### src/rtl/leb128_pkg.sv
// Shared constants and FSM state type for the LEB128 u32 encoder family.
package leb128_pkg;

    localparam int DATA_W        = 32;
    localparam int CHUNK_W       = 7;
    localparam int U32_MAX_BYTES = 5;
    localparam int CNT_W         = 3;
    localparam int BYTE_W        = 8;

    typedef enum logic {
        IDLE = 1'b0,
        EMIT = 1'b1
    } state_e;

endpackage

### src/rtl/leb128_last.sv
// Final-byte detector: decides whether the current chunk ends the value.
// Signed (sign-fill) termination when LEB128_SIGNED_EN is defined, unsigned otherwise.
module leb128_last
    import leb128_pkg::*;
(
    input  logic [DATA_W-1:0] shift_i,
    input  logic [CNT_W-1:0]  cnt_i,
    output logic              last_o
);

    logic rem_done;
    logic max_cnt;

    assign max_cnt = (cnt_i == CNT_W'(U32_MAX_BYTES - 1));

`ifdef LEB128_SIGNED_EN
    logic signed [DATA_W-1:0] rem;

    // Done once the remainder is pure sign extension of the chunk's top bit.
    assign rem      = $signed(shift_i) >>> CHUNK_W;
    assign rem_done = (rem == {DATA_W{shift_i[CHUNK_W-1]}});
`else
    assign rem_done = (shift_i[DATA_W-1:CHUNK_W] == '0);
`endif

    assign last_o = rem_done | max_cnt;

endmodule

### src/rtl/leb128_enc_u32.sv
// Streaming LEB128 encoder for 32-bit values, one byte per output transfer.
// Define LEB128_SIGNED_EN to encode int32 as signed LEB128 instead of unsigned.
module leb128_enc_u32
    import leb128_pkg::*;
(
    input  logic              clk,
    input  logic              rst,
    input  logic [DATA_W-1:0] i_data,
    input  logic              i_valid,
    output logic              i_ready,
    output logic [BYTE_W-1:0] o_data,
    output logic              o_valid,
    input  logic              o_ready,
    output logic              o_last
);

    state_e              state_q, state_d;
    logic [DATA_W-1:0]   shift_q, shift_d;
    logic [CNT_W-1:0]    cnt_q,   cnt_d;
    logic                last_w;
    logic                in_xfer;
    logic                out_xfer;
    logic [DATA_W-1:0]   shift_next;

    leb128_last u_last (
        .shift_i (shift_q),
        .cnt_i   (cnt_q),
        .last_o  (last_w)
    );

`ifdef LEB128_SIGNED_EN
    assign shift_next = $signed(shift_q) >>> CHUNK_W;
`else
    assign shift_next = shift_q >> CHUNK_W;
`endif

    always_ff @(posedge clk) begin
        if (rst) begin
            state_q <= IDLE;
            shift_q <= '0;
            cnt_q   <= '0;
        end else begin
            state_q <= state_d;
            shift_q <= shift_d;
            cnt_q   <= cnt_d;
        end
    end

    always_comb begin
        state_d  = state_q;
        shift_d  = shift_q;
        cnt_d    = cnt_q;
        o_valid  = 1'b0;
        o_last   = 1'b0;
        i_ready  = 1'b0;
        o_data   = '0;
        in_xfer  = 1'b0;
        out_xfer = 1'b0;

        case (state_q)
            IDLE: begin
                i_ready = 1'b1;
            end
            EMIT: begin
                o_valid = 1'b1;
                o_last  = last_w;
                // Accepting the next value on the final byte removes the idle bubble.
                i_ready = last_w & o_ready;
            end
            default: begin
                state_d = IDLE;
            end
        endcase

        o_data   = {~o_last, shift_q[CHUNK_W-1:0]};
        in_xfer  = i_valid & i_ready;
        out_xfer = o_valid & o_ready;

        if (in_xfer) begin
            shift_d = i_data;
            cnt_d   = '0;
            state_d = EMIT;
        end else if (out_xfer) begin
            if (o_last) begin
                state_d = IDLE;
            end else begin
                shift_d = shift_next;
                cnt_d   = cnt_q + CNT_W'(1);
            end
        end
    end

endmodule
### config.mk
export PLATFORM = ihp-sg13g2
export DESIGN_NAME = leb128_enc_u32
export DESIGN_NICKNAME = d
export VERILOG_FILES = /design/src/rtl/leb128_pkg.sv /design/src/rtl/leb128_last.sv /design/src/rtl/leb128_enc_u32.sv
export SDC_FILE = /design/constraint.sdc
export NUM_CORES = 1
export LEC_CHECK = 0
export BUFFER_PORTS_ARGS = -buffer_cell sg13g2_buf_2
export CAP_MARGIN = 20
export CORE_MARGIN = 22
export CORE_UTILIZATION = 35
export DETAILED_ROUTE_END_ITERATION = 12
export SETUP_SLACK_MARGIN = 0.05
export SYNTH_ARGS = -nofsm -noshare
export SYNTH_HDL_FRONTEND = slang
export SYNTH_SLANG_ARGS = --single-unit
### constraint.sdc
create_clock -name clk -period 3.1 [get_ports clk]
set_clock_uncertainty 0.1 [all_clocks]
set_input_delay 0.155 -clock clk [delete_from_list [all_inputs] [get_ports clk]]
set_output_delay 0.155 -clock clk [all_outputs]
set_load 0.02 [all_outputs]
==> results of run 1 <==
## registers in the layout (all words and copies together), names as in the netlist
register and count:
shift_q 32, cnt_q 3, state_q 1
## cell usage in the layout (no fill, tap or decap)
master / count
buf_2: 46
dfrbpq_1: 36
tiehi: 36
nor2_1: 29
a21oi_1: 26
a221oi_1: 26
buf_1: 24
nor2b_1: 15
nand2b_1: 11
o21ai_1: 11
buf_4: 9
inv_1: 8
and2_1: 8
nand3_1: 8
nor4_1: 4
nor3_1: 4
dlygate4sd3_1: 4
or4_1: 2
nand4_1: 2
nand2_1: 2
a21oi_2: 2
xnor2_1: 2
and4_1: 1
or3_2: 1
inv_2: 1
or3_1: 1
xor2_1: 1
## routing by layer
layer   wire [um]  vias to the layer above  share of wire (%)  global-route usage [%]
Metal1          -                      985                  -                       -
Metal2       4000                      799                 51                    12.3
Metal3       3640                       31                 46                    8.75
Metal4        195                        0                2.5                   0.196
Metal5          0                        -                  0                       0
## area by class of cell
class | count | area [sq um]
clock buffers | 9 | 131
clock inverters | 4 | 21.8
fillers | 631 | 5480
inverters | 5 | 29.0
multi-input cells | 156 | 1560
flip-flops and latches | 36 | 1760
tie cells | 36 | 261
repair buffers | 74 | 657
## worst max-delay path: stages (launching register included)
cell	delay [ns]
dfrbpq_1	0.20
nor4_1	0.23
and4_1	0.26
a221oi_1	0.14
nand2b_1	0.26
buf_1	0.18
buf_1	0.16
buf_1	0.16
a221oi_1	0.15
## metrics by stage
step / hold slack [ns] / setup slack [ns] / instance area (sq um) / util, % / std cells
2_1_floorplan: 0.164 / 1.75 / 3840 / - / 257
3_3_place_gp: 0.199 / 1.23 / 4210 / 42.5 / 303
3_5_place_dp: 0.200 / 1.18 / 4210 / 42.5 / 303
4_1_cts: 0.000728 / 1.16 / 4410 / 44.5 / 319
5_1_grt: 0.00430 / 0.970 / 4430 / 44.7 / 320
6_report: 0.0141 / 1.12 / 4430 / 44.7 / 320
## kinds of logic (layout without fill, tap and decap cells)
| group | Yosys count | after routing |
|---|---|---|
| DFF | 36 | 36 |
| and+or+nand+nor | 88 | 88 |
| xor gates and xnor gates | 3 | 3 |
| AOI/OAI and AO/OA | 65 | 65 |
| buffers and inverters | 29 | 92 |
| other | 1 | 36 |
## worst min path at each step
| stage | startpoint | to | cells after the start |
|---|---|---|---|
| after global placement | shift_q[28] | shift_q[28] | 2 |
| after global routing | i_data[28] | shift_q[28] | 3 |
| after CTS | i_data[27] | shift_q[27] | 3 |
| after floorplan | i_data[25] | shift_q[25] | 2 |
| final | i_data[27] | shift_q[27] | 3 |
| after detailed placement | shift_q[25] | shift_q[25] | 2 |
## where the power goes
group          internal, uW  switching [uW]
Sequential              666            16.4
Clock                   110             109
Combinational          55.5            67.0
## timing repair
action,CTS,global route
endpoints found under the hold margin,3,1
hold buffers,3,1
endpoints found under the setup margin,0,0
==> reports/metrics.cfg, run 1 <==
[clocking]
ctsResizeCount = 0
clkTransAtPathRegs_ns = 0.04
htreeDepth = 3
insertion_delay_ns = 0.23
cts_buffers = 9
cts_buffer_depth = 2
cts_setup_buffers = 0
cts_tree = done
root_buffer = buf_4
cts_num_sinks = 36

[yosys]
yosysSeqAreaShare_pct = 49.2
ys.warnings.count = 1
syn_area_sq_um = 3590
synth_top_area_share_pct = 49.2
postSynthCellCount = 222
synth_compound_area_share_pct = 20.7
synth-main-ff-cell = dfrbpq_1
netlist_top_cells_count = 36 x dfrbpq_1, 29 x nor2_1, 26 x a21oi_1, 26 x a221oi_1, 17 x buf_1
yosysTopAreaCell = dfrbpq_1
synthTopCellsByArea = dfrbpq_1 49%, a221oi_1 11%, a21oi_1 6.6%, nor2_1 5.9%, nor2b_1 3.8%
muxShareOfSynthArea_pct = 0
ys_ff_latch = 36
synthSimpleGateAreaFrac_pct = 21.7
synth.distinct_cells = 27
synth-xor-area-share_pct = 1.21
synth_most_common_cell = dfrbpq_1
syn_area_per_cell_sq_um = 16.2
synth_comb_area_leader = simple AND/OR/NAND/NOR gates

[grt]
grt_pass1_vias = 1905
antenna_found_initial = 0
grt_pass1_wl_um = 12000
grt_use_total_pct = 5.21
overflow = 0
grt_max_degree = 9

[power_and_ir_drop]
power-per-cell-area_nw_per_um2 = 231
power_leakage_uw = 0.357
irDropWorstVdd_mv = 2.01
power_uw = 1020

[worst_setup_path]
cp-endpoint = shift_q[22]
end_kind = register
reg2reg_slack_ns = 1.12
cp.required_ns = 3.08
startpoint_type = register
worstPathArrival_ns = 1.96
critPathLaunch = shift_q[31]
worst_r2r_startpoint = shift_q[31]
ff2ff_path_depth = 8
crit_fanout = 8
path_class = register to register
reg2reg_to = shift_q[22]

[floorplan]
start_util_pct = 36.2
die_h_um = 145
n_tap_cell = 0
die_w_um = 145
rows = 26
design.portCount = 47
core_area_sq_um = 9910
design.die.area_sq_um = 21100

[run]
cap_violations = 0

[timing]
fmax_mhz = 506
fin_crit_sh_pct = 63.8
drv_fanout = 0
max_slew_margin_pct = 81.8
period_needed_ns = 1.98
rsz0062_at_grt = false
finalSetupTns_ns = 0
slew_viol_final = 0
worst_pin_slew_ns = 0.457
setup_violations = 0
hold_violations = 0

[routing]
drc_errors = 0
wire_per_inst_um = 24.5
wirelength_um = 7830
dr.pass1.iters = 4
ant_nets = 0
vias = 1815
via_per_inst = 5.67
drt_iter0_drc = 108

[run_status]
status = complete, no violations

[place]
portBuffers = 46
gp_congestion = 0.523
post-dp-hpwl_um = 6420

[final_layout]
drive_above_1_share_pct = 18.4
area_delta_synth_final_pct = 23.4
nets = 354
insertedDiodeCount = 0

[min_path]
hold_class = primary input to register

No activity file was read; power rests on OpenSTA's default activity.
==> run 2, diff against run 1 <==
- clock period: 3.1 -> 1.72 ns (I/O delays scaled with it)
==> reports/metrics.cfg, run 2 (synthesis results as in run 1) <==
[grt]
use_metal2_pct = 13.4  ; +1.1 points
antenna_found_initial = 0  ; unchanged
grt_pass1_wl_um = 13200  ; +9.5%
grt_max_degree = 9  ; unchanged
grt_use_total_pct = 5.51  ; +0.31 points
use_metal4_pct = 0  ; -0.20 points
overflow = 0  ; unchanged
grtUsagemetal3_pct = 9.13  ; +0.38 points
gr-max-usage-layer = Metal2
grt_pass1_vias = 2139  ; +12%

[worst_setup_path]
ff2ff_path_depth = 6  ; -2
cp.required_ns = 1.53  ; -1.55 ns
reg2reg_slack_ns = 0.16  ; -0.97 ns
cpPeakStageDelay_ns = 0.25  ; about the same
crit_chain = nor4_1 -> and4_1 -> a221oi_1 -> inv_2 -> buf_2 -> buf_2
startpoint_type = register
crit_fanout = 7  ; -1
worstPathArrival_ns = 1.38  ; -0.58 ns
worst_r2r_startpoint = shift_q[11]
end_kind = output pin
cpMaxStageDelayCell = and4_1
reg2reg_to = shift_q[14]
critical_path.most_common_cell = buf_2
path_class = register to output pin

[clocking]
clkTransAtPathRegs_ns = 0.04  ; about the same
cts_num_sinks = 36  ; unchanged
cts_setup_buffers = 0  ; unchanged
cts_buffer_depth = 2  ; unchanged
cts_tree = done
cts_buffers = 9  ; unchanged
root_buffer = buf_4
insertion_delay_ns = 0.22  ; about the same
htreeDepth = 3  ; unchanged

[routing]
wire_per_inst_um = 23.2  ; -5.3%
vias = 1885  ; +3.9%
ant_nets = 0  ; unchanged
wirelength_um = 8140  ; +3.9%
drc_errors = 0  ; unchanged
via_per_inst = 5.37  ; -5.3%
dr.pass1.iters = 4  ; unchanged
drt_iter0_drc = 117  ; +8.3%

[final_layout]
finalNonFillerCells = 351  ; +9.7%
area_delta_synth_final_pct = 37.3
insertedDiodeCount = 0  ; unchanged
final_cell_mix = 51 x buf_2, 36 x dfrbpq_1, 36 x tiehi
largest_reg_flops = 32  ; unchanged
largest_register = shift_q
nets = 385  ; +8.8%
reg_top3 = shift_q: 32 flops, cnt_q: 3 flops, state_q: 1 flops
final_common_cell = buf_2
drive_above_1_share_pct = 19.1  ; +0.65 points

[timing]
setup_violations = 0  ; unchanged
max_slew_margin_pct = 87.6  ; +5.8 points
hold_violations = 0  ; unchanged
worst_slack_ns = 0.158  ; -0.965 ns
finalSetupTns_ns = 0  ; unchanged
period_needed_ns = 1.56
fin_crit_sh_pct = 90.8
fmax_mhz = 640
drv_fanout = 0  ; unchanged
rsz0062_at_grt = false
slew_viol_final = 0  ; unchanged
worst_pin_slew_ns = 0.311  ; -0.146 ns

[place]
post-dp-hpwl_um = 6410  ; -0.26%
placed_cells = 308  ; +1.7%
gp_congestion = 0.521  ; -0.44%
place_ws_ns = 0.0648  ; -1.12 ns
portBuffers = 46  ; unchanged

[power_and_ir_drop]
power_leakage_uw = 0.340  ; -4.7%
power_uw = 1900  ; +85%
power-per-cell-area_nw_per_um2 = 385  ; +66%
irDropWorstVdd_mv = 2.82  ; +41%

[floorplan]
die_w_um = 145  ; unchanged
start_util_pct = 36.2  ; unchanged
n_tap_cell = 0  ; unchanged
design.die.area_sq_um = 21100  ; unchanged
design.portCount = 47  ; unchanged
rows = 26  ; unchanged
core_area_sq_um = 9910  ; unchanged
die_h_um = 145  ; unchanged

[run_status]
status = complete, no violations

[min_path]
hold_class = primary input to register
hold_start = i_data[12]
hold_depth = 3  ; unchanged
hold_path_end = shift_q[12]

[run]
cap_violations = 0  ; unchanged

## run 2: cell count changes in the layout (fill, tap and decap cells not counted), sizes merged
cell         previous run  this run
dlygate4sd3             4        30
buf                    79        84
## run 2: power by group
part	switching [uW]	total (uW)	internal [uW]
combinational	129	266	137
clock	200	399	199
sequential	29.5	1230	1200
total	359	1900	1540
## run 2: what timing repair did
action	4_1_cts	5_1_grt
hold endpoints to repair	30	0
gates cloned	0	0
resized for setup	1	4
setup endpoints to repair	2	26
hold buffers	30	0
## run 2: worst max-delay path, delay by kind of cell (launching register included)
kind                   cells  cell delay [ns]
AOI/OAI and AO/OA          1             0.14
buffers and inverters      3             0.36
DFF                        1             0.20
and+or+nand+nor            2             0.46
## run 2: stage by stage
step	area [sq um]	hold slack (ns)	util (%)
2_1_floorplan	3840	0.0949	-
3_3_place_gp	4250	0.166	42.9
3_5_place_dp	4250	0.163	42.9
4_1_cts	4900	0.00695	49.5
5_1_grt	4920	0.00367	49.7
6_report	4920	0.0206	49.7
## run 2: final cells by class
class,instances,area (sq um)
tie cells,36,261
clock buffers,9,131
repair buffers,105,1130
multi-input cells,156,1590
flip-flops and latches,36,1760
clock inverters,4,21.8
fillers,579,4980
inverters,5,29.0
## run 2: how the worst max path moves through the flow
stage                     slack (ns)           to  depth (start not counted)   startpoint
after floorplan                 0.37   shift_q[3]                          6  shift_q[26]
after global placement          0.18   shift_q[2]                          6  shift_q[31]
after detailed placement        0.06  shift_q[24]                          6  shift_q[31]
after CTS                       0.08      i_ready                          6   shift_q[8]
after global routing            0.06      i_ready                          6  shift_q[11]
final                           0.16      i_ready                          6  shift_q[11]
## run 2: per-layer routing
metal	wire [um]	up-vias
Metal5	54	-
Metal3	3710	24
Metal4	102	4
Metal1	-	1048
Metal2	4270	809
==> run 3, diff against run 2 <==
- CORE_MARGIN: 22 -> default
- clock period: 1.72 -> 1.46 ns (I/O delays scaled with it)
==> reports/metrics.cfg, run 3 (synthesis results as in run 1) <==
[run_status]
status = finished with violations
violations = negative setup slack

[min_path]
hold_class = primary input to register
hold_depth = 5  ; +2

[run]
cap_violations = 0  ; unchanged

[timing]
rsz0062_at_grt = true
slew_viol_final = 0  ; unchanged
worst_pin_slew_ns = 0.325  ; +0.0140 ns
fmax_mhz = 673
setup_violations = 5  ; +5
fin_crit_sh_pct = 102
period_needed_ns = 1.49
worst_slack_ns = -0.0267  ; -0.185 ns
max_slew_margin_pct = 87.0  ; -0.56 points
drv_fanout = 0  ; unchanged
hold_violations = 0  ; unchanged

[clocking]
cts_buffer_depth = 2  ; unchanged
clkTransAtPathRegs_ns = 0.04  ; about the same
cts_tree = done
cts_num_sinks = 36  ; unchanged
cts_buffers = 9  ; unchanged
root_buffer = buf_4
insertion_delay_ns = 0.23  ; about the same
htreeDepth = 3  ; unchanged

[worst_setup_path]
path_class = register to register
crit_fanout = 3  ; -4
cp.required_ns = 1.43  ; -0.10 ns
ff2ff_path_depth = 7  ; +1
worstPathArrival_ns = 1.45  ; +0.07 ns
end_kind = register
startpoint_type = register

[final_layout]
area_delta_synth_final_pct = 54.1
final_area_sq_um = 5530  ; +12%
largest_register = shift_q
reg_top3 = shift_q: 32 flops, cnt_q: 3 flops, state_q: 1 flops
final_cell_mix = 55 x buf_2, 41 x buf_1, 36 x tiehi
drive_above_1_share_pct = 24.5  ; +5.5 points
final_common_cell = buf_2
largest_reg_flops = 32  ; unchanged
finalNonFillerCells = 387  ; +10%
nets = 421  ; +9.4%
insertedDiodeCount = 0  ; unchanged
fin_util_pct = 55.8  ; +6.1 points

[routing]
vias = 2062  ; +9.4%
wirelength_um = 8770  ; +7.8%
dr.pass1.iters = 4  ; unchanged
drc_errors = 0  ; unchanged
drt_iter0_drc = 190  ; +62%
ant_nets = 0  ; unchanged
wire_per_inst_um = 22.7  ; -2.3%
via_per_inst = 5.33  ; -0.79%

[grt]
antenna_found_initial = 0  ; unchanged
overflow = 0  ; unchanged
grt_pass1_vias = 2157  ; +0.84%
grt_pass1_wl_um = 13500  ; +2.2%
grt_use_total_pct = 6.66  ; +1.1 points
grt_max_degree = 9  ; unchanged

[floorplan]
core_area_sq_um = 9910  ; unchanged
start_util_pct = 36.2  ; unchanged
rows = 26  ; unchanged
design.portCount = 47  ; unchanged
n_tap_cell = 0  ; unchanged
die_h_um = 136  ; -6.2%
die_w_um = 136  ; -6.2%
design.die.area_sq_um = 18600  ; -12%

[place]
gp_congestion = 0.494  ; -5.3%
portBuffers = 46  ; unchanged
post-dp-hpwl_um = 6380  ; -0.47%
placed_area_sq_um = 4350  ; +2.4%
placed_cells = 320  ; +3.9%

[power_and_ir_drop]
power_uw = 2350  ; +24%
power-per-cell-area_nw_per_um2 = 425  ; +10%
power_leakage_uw = 0.310  ; -8.8%
irDropWorstVdd_mv = 5.47  ; +94%

run 3: final cells by class:
cell class	instances	area (sq um)
Clock buffer	9	131
Clock inverter	4	21.8
Fill cell	559	4380
Inverter	5	32.7
Multi-Input combinational cell	156	1650
Sequential cell	36	1770
Tie cell	36	261
Timing Repair Buffer	141	1660
run 3: report_power, final:
part	internal, uW	switching [uW]
Clock	234	247
Combinational	232	186
Sequential	1420	32.9
Total	1880	466
run 3: critical path: stages (launching register included):
cell and delay (ns):
dfrbpq_2 0.19, or4_1 0.25, nor4_2 0.13, a221oi_1 0.12, nand2b_2 0.16, buf_2 0.10
buf_8 0.08, a221oi_1 0.19
run 3: through the flow:
stage	setup TNS (ns)	worst slack [ns]	hold slack [ns]
floorplan	0	0.114	0.0819
global placement	-0.0923	-0.0482	0.153
detailed placement	-1.04	-0.110	0.159
CTS	0	0.0264	0.000618
global route	-1.86	-0.0956	0.0422
finish	-0.0517	-0.0267	0.0374
run 3: metal layers:
metal / global-route usage (%) / wire (um) / up-vias
Metal1: - / - / 1120
Metal5: 0 / 22 / -
Metal4: 0 / 193 / 4
Metal3: 10.4 / 3790 / 35
Metal2: 17.0 / 4770 / 903
run 3: path summary, 6_finish.rpt:
path,startpoint,to,slack (ns)
worst min-delay path,o_ready,cnt_q[1],0.04
worst max register to register,shift_q[27],shift_q[7],-0.03
worst min register to register,shift_q[26],shift_q[26],0.22
worst max-delay path,shift_q[27],shift_q[7],-0.03
run 3: what timing repair did:
item	4_1_cts	5_1_grt
pin swaps	17	18
setup endpoints to repair	35	36
endpoints found under the hold margin	31	2
resized for setup	24	20
hold buffers	32	2
setup buffers	12	10
